## src/rtl/collatz_sweep_pkg.sv

```systemverilog
// Shared types and widths for the Collatz sweep initiator and its stopping-time device.
package collatz_sweep_pkg;

    localparam int unsigned NW = 8;   // operand width n_0
    localparam int unsigned KW = 8;   // stopping-time result width k
    localparam int unsigned CW = 9;   // evaluated-value counter width (0..255)

    typedef enum logic [2:0] {
        S_IDLE    = 3'd0,
        S_WAITRDY = 3'd1,
        S_REQ     = 3'd2,
        S_ACK     = 3'd3,
        S_EVAL    = 3'd4,
        S_DONE    = 3'd5
    } state_t;

    // n = 0 never terminates, so the sweep always starts at 1 or above.
    function automatic logic [NW-1:0] clamp_lo(input logic [NW-1:0] n);
        return (n == '0) ? NW'(1) : n;
    endfunction

endpackage

```

## src/rtl/collatz_best_reg.sv

```systemverilog
// Running maximum of k over the sweep, with the n that produced it and a value counter.
module collatz_best_reg
    import collatz_sweep_pkg::*;
(
    input  logic          clock,
    input  logic          reset,
    input  logic          clear,
    input  logic          load_en,
    input  logic [NW-1:0] n,
    input  logic [KW-1:0] k,
    output logic [NW-1:0] best_n,
    output logic [KW-1:0] best_k,
    output logic [CW-1:0] count
);

    // First value always wins; afterwards only a strictly larger k replaces, so ties keep the smaller n.
    always_ff @(posedge clock) begin
        if (reset || clear) begin
            best_n <= '0;
            best_k <= '0;
            count  <= '0;
        end else if (load_en) begin
            count <= count + CW'(1);
            if ((count == '0) || (k > best_k)) begin
                best_k <= k;
                best_n <= n;
            end
        end
    end

endmodule

```

## src/rtl/collatz_sweep.sv

```systemverilog
// Sweeps n_0 over [n_first, n_last], running one soc/eoc four-phase transaction per value.
module collatz_sweep
    import collatz_sweep_pkg::*;
#(
    parameter int unsigned TIMEOUT = 1023,
    parameter int unsigned TW      = 10
)
(
    input  logic          clock,
    input  logic          reset,
    input  logic          start,
    input  logic [NW-1:0] n_first,
    input  logic [NW-1:0] n_last,
    output logic          done,
    output logic          err,
    output logic [NW-1:0] best_n,
    output logic [KW-1:0] best_k,
    output logic [CW-1:0] count,
    output logic          soc,
    output logic [NW-1:0] n_0,
    input  logic          eoc,
    input  logic [KW-1:0] k
);

    state_t        state;
    logic [NW-1:0] hi;
    logic [KW-1:0] k_q;
    logic [TW-1:0] tmo_cnt;

    logic          start_c;
    logic          load_en_c;
    logic          tmo_hit_c;
    logic [NW-1:0] lo_c;

    // Start is honoured only while idle or finished; timeout fires as the counter reaches TIMEOUT.
    always_comb begin
        start_c   = start && ((state == S_IDLE) || (state == S_DONE));
        load_en_c = (state == S_EVAL);
        tmo_hit_c = (tmo_cnt == TW'(TIMEOUT - 1));
        lo_c      = clamp_lo(n_first);
    end

    // Sweep controller: owns soc/n_0, the range end and the per-phase timeout.
    always_ff @(posedge clock) begin
        if (reset) begin
            state   <= S_IDLE;
            soc     <= 1'b0;
            n_0     <= '0;
            done    <= 1'b0;
            err     <= 1'b0;
            hi      <= '0;
            k_q     <= '0;
            tmo_cnt <= '0;
        end else begin
            case (state)
                S_IDLE, S_DONE: begin
                    if (start) begin
                        hi      <= n_last;
                        err     <= 1'b0;
                        tmo_cnt <= '0;
                        if (lo_c > n_last) begin
                            done  <= 1'b1;
                            state <= S_DONE;
                        end else begin
                            done  <= 1'b0;
                            n_0   <= lo_c;
                            state <= S_WAITRDY;
                        end
                    end
                end
                S_WAITRDY: begin
                    if (eoc) begin
                        soc     <= 1'b1;
                        tmo_cnt <= '0;
                        state   <= S_REQ;
                    end else if (tmo_hit_c) begin
                        soc     <= 1'b0;
                        err     <= 1'b1;
                        done    <= 1'b1;
                        tmo_cnt <= '0;
                        state   <= S_DONE;
                    end else begin
                        tmo_cnt <= tmo_cnt + TW'(1);
                    end
                end
                S_REQ: begin
                    if (!eoc) begin
                        soc     <= 1'b0;
                        tmo_cnt <= '0;
                        state   <= S_ACK;
                    end else if (tmo_hit_c) begin
                        soc     <= 1'b0;
                        err     <= 1'b1;
                        done    <= 1'b1;
                        tmo_cnt <= '0;
                        state   <= S_DONE;
                    end else begin
                        tmo_cnt <= tmo_cnt + TW'(1);
                    end
                end
                S_ACK: begin
                    if (eoc) begin
                        k_q     <= k;
                        tmo_cnt <= '0;
                        state   <= S_EVAL;
                    end else if (tmo_hit_c) begin
                        soc     <= 1'b0;
                        err     <= 1'b1;
                        done    <= 1'b1;
                        tmo_cnt <= '0;
                        state   <= S_DONE;
                    end else begin
                        tmo_cnt <= tmo_cnt + TW'(1);
                    end
                end
                S_EVAL: begin
                    // Equality test before increment, so hi = 255 ends without wrapping.
                    tmo_cnt <= '0;
                    if (n_0 == hi) begin
                        done  <= 1'b1;
                        state <= S_DONE;
                    end else begin
                        n_0   <= n_0 + NW'(1);
                        state <= S_WAITRDY;
                    end
                end
                default: begin
                    soc   <= 1'b0;
                    state <= S_IDLE;
                end
            endcase
        end
    end

    collatz_best_reg u_best (
        .clock   (clock),
        .reset   (reset),
        .clear   (start_c),
        .load_en (load_en_c),
        .n       (n_0),
        .k       (k_q),
        .best_n  (best_n),
        .best_k  (best_k),
        .count   (count)
    );

endmodule

```

## config.mk

```make
export PLATFORM = ihp-sg13g2
export DESIGN_NAME = collatz_sweep
export DESIGN_NICKNAME = d
export VERILOG_FILES = /design/src/rtl/collatz_sweep_pkg.sv /design/src/rtl/collatz_best_reg.sv /design/src/rtl/collatz_sweep.sv
export SDC_FILE = /design/constraint.sdc
export NUM_CORES = 1
export LEC_CHECK = 0
export BUFFER_PORTS_ARGS = -buffer_cell sg13g2_buf_2
export CAP_MARGIN = 25
export CORE_ASPECT_RATIO = 1.2
export CORE_MARGIN = 20
export CORE_UTILIZATION = 50
export CTS_CLUSTER_DIAMETER = 50
export DETAILED_ROUTE_END_ITERATION = 7
export GPL_ROUTABILITY_DRIVEN = 0
export PLACE_DENSITY = 0.69
export SYNTH_ARGS = -nofsm -noshare
export SYNTH_HDL_FRONTEND = slang
export SYNTH_SLANG_ARGS = --single-unit
```

## constraint.sdc

```tcl
create_clock -name clock -period 1.5 [get_ports clock]
set_input_delay 0.075 -clock clock [delete_from_list [all_inputs] [get_ports clock]]
set_output_delay 0.075 -clock clock [all_outputs]
set_load 0.01 [all_outputs]
```

**Yosys cells after proc, flatten, opt, wreduce, memory -nomap -nowiden**

Cells that the tools add are included.
W data, S select, Z words.

- Register bits: 65
- Latch bits: 0
- Bits in writable memories: 0
- Bits in read-only memories: 0
- Logic and storage cells: 87
- Memories: 0

- Add/sub/neg operators: 3
- $mul: 0
- Divide/modulo/power cells: 0
- $lt $le $gt $ge: 2
- Eq/ne operators: 14
- Shifts and indexed selects: 0
- Muxes and demuxes: 35
- Bitwise gates (word level): 1
- Reduce and logical (&&, ||, !) cells: 21

Operator list:

| operator | number |
|---|---|
| $mux W10 | 4 |
| $pmux W10 S4 | 1 |
| $mux W8 | 4 |
| $mux W3 | 7 |
| $gt A8 B8 Y1 | 2 |
| $pmux W8 S2 | 1 |
| $pmux W3 S5 | 1 |
| $mux W1 | 14 |
| $ne A2 B2 Y1 const B | 6 |
| $add A10 B1 Y10 const B | 1 |
| $eq A10 B10 Y1 const B | 1 |
| $reduce_and A2 Y1 | 5 |
| $add A9 B1 Y9 const B | 1 |
| $logic_not A9 Y1 | 1 |
| $add A8 B1 Y8 const B | 1 |
| $eq A8 B8 Y1 | 1 |
| $logic_not A8 Y1 | 1 |
| $pmux W1 S4 | 2 |
| $reduce_and A4 Y1 | 2 |
| $eq A3 B2 Y1 const B | 2 |
| $eq A3 B3 Y1 const B | 2 |
| $reduce_and A5 Y1 | 1 |
| $reduce_bool A4 Y1 | 1 |
| $reduce_or A2 Y1 | 2 |
| 10 further kinds | 12 |

**Logic depth before layout (Yosys ltp)**

Gate-level depths: netlist of the first run.

- Word-level depth: 6
- Mapped depth: 9

**Hierarchy**

A second synthesis of the first run with hierarchy kept.

- Cell total of the unflattened synthesis: 471
- Area, all modules: 7281.0 µm²

By module, submodules not included:

| module | instances | cells an instance | area each (µm²) | sequential area each (µm²) |
|---|---|---|---|---|
| collatz_sweep | 1 | 323 | 4690.1 | 1959.6 |
| collatz_best_reg | 1 | 148 | 2591.0 | 1224.7 |

**Worst setup path after synthesis of the first run**

No wires, ideal clock.

- Kind: reg2reg
- From: register state[0]
- To: register u_best.count[8]
- Arrival time: 1086 ps
- Slack: 293 ps
- Stages on the path, launching flop included: 10
- Path buffers: 2
- Clock period less this slack: 1207 ps
- Cells stage by stage: dfrbpq_1 > buf_8 > nor2_2 > and2_1 > and4_1 > buf_2 > and4_1 > nand3_1 > xor2_1 > nor2_1

- Word-level cells in the longest chain between the ends: 4
- Elaborated cells on any way between the ends: 6
- Classes of those cells: eq/ne (2); reduce/logical (4)

Ends and longest elaborated chain:

| what | RTL line | source |
|---|---|---|
| start: declaration | collatz_sweep.sv:25 | `state_t state;` |
| start signal: assignment | collatz_sweep.sv:46 | `state <= S_IDLE;` |
| start signal: assignment | collatz_sweep.sv:63 | `state <= S_DONE;` |
| start signal: assignment | collatz_sweep.sv:67 | `state <= S_WAITRDY;` |
| $eq A3 B3 Y1 or $logic_not A3 Y1 (tied branches) | collatz_sweep.sv:37 | `start_c = start && ((state == S_IDLE) \|\| (state == S_DONE));` |
| $logic_or A1 B1 Y1 | collatz_sweep.sv:37 |  |
| $logic_and A1 B1 Y1 | collatz_sweep.sv:37 |  |
| $logic_or A1 B1 Y1 | collatz_best_reg.sv:18 | `if (reset \|\| clear) begin` |
| end signal: assignment | collatz_best_reg.sv:23 | `count <= count + CW'(1);` |
| end: declaration | collatz_best_reg.sv:13 | `output logic [CW-1:0] count` |

Several ways; a longest one is shown, not always the timed one.
A chain may end at the register's enable or synchronous reset.

**Final worst setup path of the first run**

- From: register state[0]
- To: register tmo_cnt[7]

- Word-level cells in the longest chain between the ends: 4
- Elaborated cells on any way between the ends: 12
- Classes of those cells: eq/ne (6); mux (1); reduce/logical (5)

Ends and longest elaborated chain:

| what | RTL line | source |
|---|---|---|
| $eq A3 B3 Y1, or another cell as far along | collatz_sweep.sv:55 | `case (state)` |
| $reduce_or A2 Y1, on equally long branches | -- |  |
| $ne A2 B2 Y1 (no line) or $reduce_bool A4 Y1 (tied branches) | -- |  |
| $reduce_and A2 Y1 (no line) | -- |  |
| end signal: assignment | collatz_sweep.sv:83 | `tmo_cnt <= tmo_cnt + TW'(1);` |
| end signal: assignment | collatz_sweep.sv:98 | `tmo_cnt <= tmo_cnt + TW'(1);` |
| end signal: assignment | collatz_sweep.sv:113 | `tmo_cnt <= tmo_cnt + TW'(1);` |
| end: declaration | collatz_sweep.sv:28 | `logic [TW-1:0] tmo_cnt;` |

Several ways; a longest one is shown, not always the timed one.

==> results of run 1 <==
## metrics by stage
stage          area, um2  cells  power [uW]  worst slack (ps)  hold WS (ps)
2_1_floorplan       7490    535        3080               293           181
3_3_place_gp        8090    612        3260               109           248
3_5_place_dp        8090    612        3270              88.8           253
4_1_cts             8840    661        4670              71.6          56.4
5_1_grt             8850    661        4840              7.77          56.8
6_report            8850    661        4640               137          67.6
## cell type report
cell class,count,area [um2],area share
Tie cell,65,472,0.0533
Timing Repair Buffer,122,1160,0.131
Multi-Input combinational cell,359,3460,0.391
Inverter,18,98.0,0.0111
Clock inverter,15,81.6,0.00923
Clock buffer,17,392,0.0443
Sequential cell,65,3180,0.360
## worst max path at each step
| stage | to | cells after the start |
|---|---|---|
| 2_1_floorplan | u_best.count[8] | 9 |
| 3_3_place_gp | u_best.best_k[1] | 7 |
| 3_5_place_dp | u_best.best_k[7] | 7 |
| 4_1_cts | u_best.best_k[7] | 7 |
| 5_1_grt | u_best.best_n[2] | 7 |
| 6_report | tmo_cnt[7] | 7 |
## report_power, final
part	internal [uW]	switching, uW
Combinational	313	434
Clock	832	529
Sequential	2480	58.3
## cells by family after synthesis
logic type / after synthesis
buffers and inverters: 46
AO/OA/AOI/OAI: 99
flip-flops: 65
XOR/XNOR: 36
AND/OR/NAND/NOR: 224
other: 1
## routing by layer
layer   vias up  wire, um  GRT usage  part of all wire
Metal3       55      5800      0.115              0.42
Metal1     1946         -          -                 -
Metal4        0       351    0.00111             0.025
Metal2     1581      7750      0.207              0.56
Metal5        -         0          0                 0
## critical path, delay by kind of cell (launching register included)
family           cells  cell delay, ps
AND/OR/NAND/NOR      5             690
flip-flops           1             250
XOR/XNOR             1             100
AO/OA/AOI/OAI        1             210
## timing repair
action	in CTS	in global routing
hold endpoints to repair	17	0
endpoints found under the setup margin	0	12
hold buffers	17	0
resized for setup	0	2
## registers in the layout (all words and copies together), names as in the netlist
name           count
hi                 8
tmo_cnt           10
k_q                8
u_best.best_n      8
u_best.best_k      8
u_best.count       9
soc                1
done               1
state              3
err                1
n_0                8
## placed cells by master (no fill, tap or decap)
cell,n
nor2_1,43
buf_1,39
nor2b_2,1
nor2b_1,14
xnor2_1,14
buf_8,16
dlygate4sd3_1,17
nand2_2,1
buf_4,1
buf_2,66
nand3b_1,5
a21oi_2,3
nand2b_1,29
nor4_2,3
and2_1,6
a21o_2,1
nor4_1,5
a21o_1,4
xor2_1,22
a22oi_1,6
a221oi_1,7
and4_1,3
a21oi_1,55
or3_1,1
nand3_1,14
nand4_1,5
nor3_1,12
inv_1,33
nand2_1,74
tiehi,65
nor3_2,2
o21ai_1,23
and3_1,2
dfrbpq_1,65
nor2_2,3
or4_1,1
==> summary.txt, run 1 <==
Yosys
  – Commonest cells in the netlist: 74 x nand2_1, 65 x dfrbpq_1, 56 x a21oi_1
  – Cell with the most instances after synthesis: nand2_1
  – Fraction of the mapped netlist area in simple logic gates: 0.278
  – Mapped cell area: 0.00703 mm2
  – XOR/XNOR share of the synthesized area: 0.0743
  – Seq cells post-synth: 65
  – Largest family of logic cells by synthesized area: simple AND/OR/NAND/NOR gates
  – Synth area leaders: dfrbpq_1 45%, nand2_1 7.6%, a21oi_1 7.2%, xor2_1 4.5%, nor2_1 4.4%
  – Post-Synthesis Cells: 471
  – Mux cell area share after synthesis: 0
  – Compound-Gate Fraction of Synth Area: 0.139
  – Syn avg cell area: approximately 15 um2
  – Yosys warnings: 1
  – Post-synth top area share: 0.453
  – Prevailing post-synth register cell: dfrbpq_1
  – Seq/Total Area, Yosys: 0.453
  – Dominant cell type by area after synthesis: dfrbpq_1
  – Yosys cell types: 34

Global route
  – First-pass GRT wire length: 22300 um
  – Initial antenna violation count: 0
  – Pin count of the biggest net entering global routing: 17
  – GRT Total Usage: 0.0779
  – Vias in the first global route: ~3.6k
  – Grt total ovfl: 0

Cells and area
  – Antenna diode count: 0
  – Share of cells above drive strength 1: 0.147
  – Net count of the finished layout: 676
  – Area growth, synth to finish: 25.8%
  – Layout fillers: 740
  – Final core utilization: 0.657

Die
  – Die W: 148 um
  – Num rows: 33
  – Die Y: 170 um
  – Die area: 0.0252 mm2
  – IO Count: 64
  – TAP cells: 0
  – CORE AREA: 0.0135 mm2
  – Initial Util: 0.522

CTS
  – Worst skew pair latency: 330 ps
  – TritonCTS Buffers: 17
  – CTS sink count: 65
  – Worst-path clk slew: 30 ps
  – CTS H-tree depth: 4
  – Max Root-Sink Buffers: 2
  – TritonCTS clock tree: done
  – # Post-CTS Setup Buffers: 0
  – Root Buffer: buf_4

Critical path
  – RR Startpoint: state[0]
  – Path depth of the worst reg2reg path: 7
  – Slowest CP cell: nand4_1
  – CP arrival: 1570 ps
  – Worst setup EP type: register
  – FF-to-FF End: tmo_cnt[7]
  – Startpoint types: register
  – CP startpoint: state[0]
  – CP Class: register to register
  – Reg2reg setup slack: 140 ps
  – CP Data Required Time: 1710 ps
  – Crit-path max cell delay: 270 ps
  – CP Cell Sequence: nor2b_2 > o21ai_1 > nand4_1 > nor3_2 > nand2_2 > xor2_1 > nor2_2
  – Critical path peak fanout: 8

Worst hold path
  – Worst min-delay path class: primary input to register
  – Worst Hold Endpoint: soc
  – Hold Crit Depth: 3
  – Hold_sp: eoc

Routing
  – DR iter-0 viols: 164
  – Routed len/inst: roughly 21 um
  – Routed wire length: ~14000 um
  – Vias: 3582
  – Via density per instance: between 5 and 6
  – DRC Markers: 0
  – Detail Route Antenna Nets: 0
  – First-pass DRT Iterations: 4

Placed design
  – Hpwl dp: 10900 um
  – IO buf count: 63

Timing
  – Fin Setup TNS: 0 ps
  – Period utilization: 0.909
  – Max Clock Skew: 5.51 ps
  – Max Slew Vio Count: 0
  – Post-layout minimum cycle time: 1360 ps
  – RSZ-0062 raised after global routing: no
  – Fmax: 733 MHz
  – Slew @ Worst Pin: 339 ps
  – Final setup viols: 0
  – Slew margin rel.: 0.865
  – Hold Violations, Final: 0
  – Max-fanout violation count: 1

Power
  – Cell Pwr Density: ~520 mW/mm2
  – Static leakage: between 0.3 and 0.4 uW
  – Peak supply drop: 13.5 mV

Outcome
  – Failing checks: max-fanout violations
  – Status: finished, violations left

Flow run
  – MaxCap Viol Count: 0
Note: power is estimated with default switching activity, not from simulation.
==> run 2, diff against run 1 <==
CORE_MARGIN = not set   (was 20)
MAX_ROUTING_LAYER = Metal4   (was not set)
==> run 2 against run 1 <==
The run still ends with max-fanout violations unresolved. Design area grew 0.49%. Global-route usage rose by 3.2 points. Non-clock buffer count grew 5. Worst hold slack gained 1.4 ps. Final cell count grew 0.76%. Sequential power barely moved. Clock-buffer cell count unchanged. Setup slack got worse by 16 ps. Wire length shrank 4.2%. Via count up 0.42%. Total power down 0.27%. Largest cell class unchanged.
==> summary.txt, run 2 (synthesized netlist as in run 1, its figures left out) <==
Cells and area
  – Net count of the finished layout: around 680
  – Biggest regs: tmo_cnt: 10 flops, u_best.count: 9 flops
  – Commonest cells after routing, fill and taps aside: 74 x nand2_1, 69 x buf_2, 65 x dfrbpq_1, 65 x tiehi, 56 x a21oi_1
  – Antenna diode count: 0
  – Max reg flops: 10
  – Layout fillers: a little over 700
  – Final core utilization: 0.663
  – Most flop-heavy register: tmo_cnt
  – Multi-input gate area: 0.00345 mm2
  – Most common cell after layout, fill and taps aside: nand2_1
  – Share of cells above drive strength 1: 0.147
  – Area growth, synth to finish: 26.5%
  – Reg area: 0.00318 mm2

Global route
  – Grt total ovfl: 0
  – Vias in the first global route: 3564
  – Initial antenna violation count: 0
  – First-pass GRT wire length: 21500 um
  – GRT Total Usage: 0.110
  – Pin count of the biggest net entering global routing: 17

Die
  – Num rows: 33
  – Die W: 143 um
  – IO Count: 64
  – Die Y: 165 um
  – Die area: 0.0236 mm2
  – CORE AREA: around 0.013 mm2
  – Initial Util: 0.524
  – TAP cells: 0

Power
  – Sw Pwr: 1000 uW
  – Combinational power share: 0.162
  – Static leakage: 0.323 uW
  – Peak supply drop: 5.53 mV
  – Internal power: 3630 uW
  – Seq pwr share: 0.547
  – Cell Pwr Density: 521 mW/mm2
  – Clock Power Share: 0.291
  – Sw frac: 0.217

Critical path
  – CP Cell Sequence: dlygate4sd3_1 > buf_2 > xnor2_1 > nand4_1 > nor4_2 > a21oi_2 > a21o_1 > buf_2 > o21ai_1 > a21oi_1
  – CP Data Required Time: 1700 ps
  – Worst setup EP type: register
  – CP Class: primary input to register
  – Slowest CP cell: dlygate4sd3_1
  – Crit-path max cell delay: between 300 and 400 ps
  – Critical path peak fanout: 8
  – Startpoint types: primary input
  – CP arrival: 1580 ps
  – Crit path top cell by count: buf_2

Timing
  – Slew margin rel.: 0.870
  – Fin Setup TNS: 0 ps
  – Fmax: 725 MHz
  – Post-layout minimum cycle time: between 1000 and 1500 ps
  – RSZ-0062 raised after global routing: no
  – Hold Violations, Final: 0
  – Max Slew Vio Count: 0
  – Slew @ Worst Pin: approximately 330 ps
  – Final setup viols: 0
  – Max-fanout violation count: 1
  – Max Clock Skew: ~3.7 ps
  – Period utilization: 0.919

CTS
  – Max Root-Sink Buffers: 2
  – Root Buffer: buf_4
  – CTS sink count: 65
  – CTS H-tree depth: 4
  – TritonCTS clock tree: done
  – Worst skew pair latency: 330 ps
  – TritonCTS Buffers: 17
  – Worst-path clk slew: 30 ps

Routing
  – DRC Markers: 0
  – Routed wire length: 13300 um
  – Via density per instance: about 5.4
  – Detail Route Antenna Nets: 0
  – DR iter-0 viols: 216
  – Vias: ~3.6k
  – First-pass DRT Iterations: 4
  – Routed len/inst: approximately 20 um

Placed design
  – Hpwl dp: roughly 10000 um
  – IO buf count: 63

Worst hold path
  – Worst min-delay path class: primary input to register

Flow run
  – MaxCap Viol Count: 0

Outcome
  – Status: finished, violations left
  – Failing checks: max-fanout violations
## run 2: cell count changes in the layout (fill, tap and decap cells not counted)
cell / change
buf_2: +3
buf_1: +1
a21oi_1: +1
dlygate4sd3_1: +1
a21oi_2: -1
a21o_1: +1
a21o_2: -1
## run 2: layout make-up
class                   count  area share
multi-input cells         359       0.388
flip-flops and latches     65       0.358
repair buffers            127       0.136
tie cells                  65      0.0531
clock buffers              17      0.0441
inverters                  18      0.0110
clock inverters            15     0.00919
## run 2: what timing repair did
action | in CTS | in global routing
hold buffers | 18 | 0
resized for setup | 0 | 4
endpoints found under the setup margin | 0 | 18
setup buffers | 0 | 1
hold endpoints to repair | 19 | 0
## run 2: worst max-delay path, delay by kind of cell
family                    cells  cell delay [ps]
AOI/OAI and AO/OA             4              470
xor gates and xnor gates      1               90
buffers and inverters         3              570
and+or+nand+nor               2              380
## run 2: metal layers
metal / up-vias / track usage / routed length [um]
Metal5: - / - / 0
Metal1: 1943 / - / -
Metal2: 1582 / 0.207 / 7450
Metal4: 0 / 0 / 346
Metal3: 72 / 0.120 / 5510
## run 2: power by group through the flow
stage	registers, uW	logic [uW]	clock network, uW
detailed placement	2560	709	0
global placement	2550	707	0
global route	2540	837	1470
CTS	2530	741	1390
finish	2530	750	1350
floorplan	2550	527	0
## run 2: worst paths after layout
check,from,endpoint,slack [ps],cells after the start
max,n_last[4],n_0[0],120,10
min,n_first[5],n_0[5],70,4
max reg2reg,u_best.count[4],u_best.best_n[1],150,8
min reg2reg,soc,soc,300,2
## run 2: stage by stage
stage	hold WS [ps]	setup WS [ps]	instance area (um2)	power [uW]	cells
floorplan	181	293	7490	3080	535
global placement	248	93.5	8110	3260	615
detailed placement	255	81.8	8110	3260	615
CTS	48.8	64.0	8870	4670	665
global route	64.2	14.4	8890	4840	666
finish	68.9	121	8890	4630	666
==> run 3, diff against run 2 <==
REMOVE_ABC_BUFFERS = 1   (was not set)
==> run 3 against run 2 <==
The flow still finishes with violations (max-fanout violations). Global-route usage rose by 0.37 points. Non-clock buffer count down 9. Final cell count is 1.4% lower. Via count about the same. Sequential power hardly changed. First-iteration DRC count up 21%. Design area down 0.63%. Highest routed layer unchanged.
==> summary.txt, run 3 (synthesized netlist as in run 1, its figures left out) <==
Timing
  – Slew @ Worst Pin: 363 ps
  – Post-layout minimum cycle time: 1390 ps
  – PnR worst setup slack: roughly 110 ps
  – Hold Violations, Final: 0
  – RSZ-0062 raised after global routing: no
  – Slew margin rel.: 0.855
  – Final setup viols: 0
  – Period utilization: 0.924
  – Max Clock Skew: 3.86 ps
  – Max Slew Vio Count: 0
  – Fmax: 721 MHz
  – Max-fanout violation count: 1
  – WHS: 61.2 ps

Die
  – Die area: 0.0236 mm2
  – Num rows: 33
  – CORE AREA: 0.0134 mm2
  – IO Count: 64
  – Die W: 143 um
  – TAP cells: 0
  – Die Y: 165 um
  – Initial Util: 0.524

Cells and area
  – Max reg flops: 10
  – Finished Layout Cells: between 600 and 700
  – Antenna diode count: 0
  – Most common cell after layout, fill and taps aside: nand2_1
  – Commonest cells after routing, fill and taps aside: 74 x nand2_1, 71 x buf_2, 65 x dfrbpq_1, 65 x tiehi, 56 x a21oi_1
  – Final core utilization: 0.659
  – Share of cells above drive strength 1: 0.155
  – Area growth, synth to finish: 25.7%
  – Biggest regs: tmo_cnt: 10 flops, u_best.count: 9 flops
  – Layout fillers: 722
  – Net count of the finished layout: 672
  – Most flop-heavy register: tmo_cnt

Global route
  – GRT Total Usage: 0.114
  – Grt total ovfl: 0
  – First-pass GRT wire length: roughly 22000 um
  – Vias in the first global route: approximately 3.7k
  – Initial antenna violation count: 0
  – Pin count of the biggest net entering global routing: 17

Critical path
  – CP Cell Sequence: dlygate4sd3_1 > buf_2 > xnor2_1 > nand4_1 > nor4_1 > or3_1 > a21o_1 > buf_2 > o21ai_1 > a21oi_1
  – Crit-path max cell delay: 370 ps
  – CP arrival: 1590 ps
  – Slowest CP cell: dlygate4sd3_1
  – CP Class: primary input to register
  – Startpoint types: primary input
  – CP Data Required Time: 1700 ps
  – Worst setup EP type: register
  – Critical path peak fanout: 8
  – Crit path top cell by count: buf_2

Routing
  – DR iter-0 viols: 261
  – Wire length on Metal2: between 7000 and 8000 um
  – DRC Markers: 0
  – Wire length on Metal3: 5670 um
  – Via density per instance: between 5 and 6
  – First-pass DRT Iterations: 5
  – Routed Metal4 length: 426 um
  – Routed len/inst: 20.4 um
  – Vias: 3599
  – Routed wire length: 13400 um
  – Detail Route Antenna Nets: 0

Power
  – Seq pwr share: 0.545
  – Cell Pwr Density: roughly 530 mW/mm2
  – Clock Power Share: 0.294
  – Peak supply drop: 8.64 mV
  – Internal power: 3620 uW
  – Sw Pwr: approximately 1000 uW
  – Power Total: ~4600 uW
  – Static leakage: 0.325 uW
  – Sw frac: 0.220
  – Combinational power share: 0.161

CTS
  – CTS sink count: 65
  – Max Root-Sink Buffers: 2
  – Worst skew pair latency: 330 ps
  – CTS H-tree depth: 4
  – TritonCTS Buffers: 17
  – Root Buffer: buf_4
  – # Post-CTS Setup Buffers: 0
  – Worst-path clk slew: ~30 ps
  – TritonCTS clock tree: done

Placed design
  – # placed instances: around 610
  – Hpwl dp: 10200 um
  – IO buf count: 63
  – Pre-CTS WS: around 120 ps

Outcome
  – Status: finished, violations left
  – Failing checks: max-fanout violations

Flow run
  – MaxCap Viol Count: 0

Worst hold path
  – Worst min-delay path class: primary input to register
[run 3: final timing paths]
check,from,endpoint,slack [ps],depth (start not counted)
worst max-delay path,n_last[2],n_0[6],110,10
worst max register to register,state[2],n_0[2],140,8
worst min register to register,soc,soc,300,2
worst min-delay path,n_first[5],n_0[5],60,4
[run 3: timing repair]
action                                  in CTS  in global routing
hold endpoints to repair                    17                  0
resized for setup                            0                  3
hold buffers                                17                  0
endpoints found under the setup margin       0                 11
[run 3: per-layer routing]
layer / vias up / share of wire / GRT usage
Metal4: 0 / 0.032 / 0.00370
Metal5: - / 0 / -
Metal2: 1595 / 0.55 / 0.210
Metal1: 1926 / - / -
Metal3: 78 / 0.42 / 0.124
[run 3: stage by stage]
step                setup TNS, ps  area [um2]
floorplan                   -3240        7200
global placement                0        8070
detailed placement              0        8070
CTS                             0        8820
global route                    0        8830
finish                          0        8830
[run 3: cell type report]
| class | instances | area (um2) | share of cell area |
|---|---|---|---|
| clock inverters | 15 | 81.6 | 0.00924 |
| tie cells | 65 | 472 | 0.0534 |
| inverters | 18 | 98.0 | 0.0111 |
| repair buffers | 118 | 1150 | 0.130 |
| clock buffers | 17 | 392 | 0.0444 |
| multi-input cells | 359 | 3460 | 0.392 |
| flip-flops and latches | 65 | 3180 | 0.361 |
[run 3: power groups by stage]
stage / Combinational (uW) / Clock (uW) / Sequential [uW]
2_1_floorplan: 414 / 0 / 2580
6_report: 748 / 1370 / 2530
5_1_grt: 831 / 1480 / 2540
4_1_cts: 743 / 1390 / 2530
3_3_place_gp: 701 / 0 / 2550
3_5_place_dp: 711 / 0 / 2560
[run 3: worst max-delay path, delay by kind of cell]
kind                      cells  cell delay, ps
buffers and inverters         3             600
and+or+nand+nor               3             530
AOI/OAI and AO/OA             3             300
xor gates and xnor gates      1              90
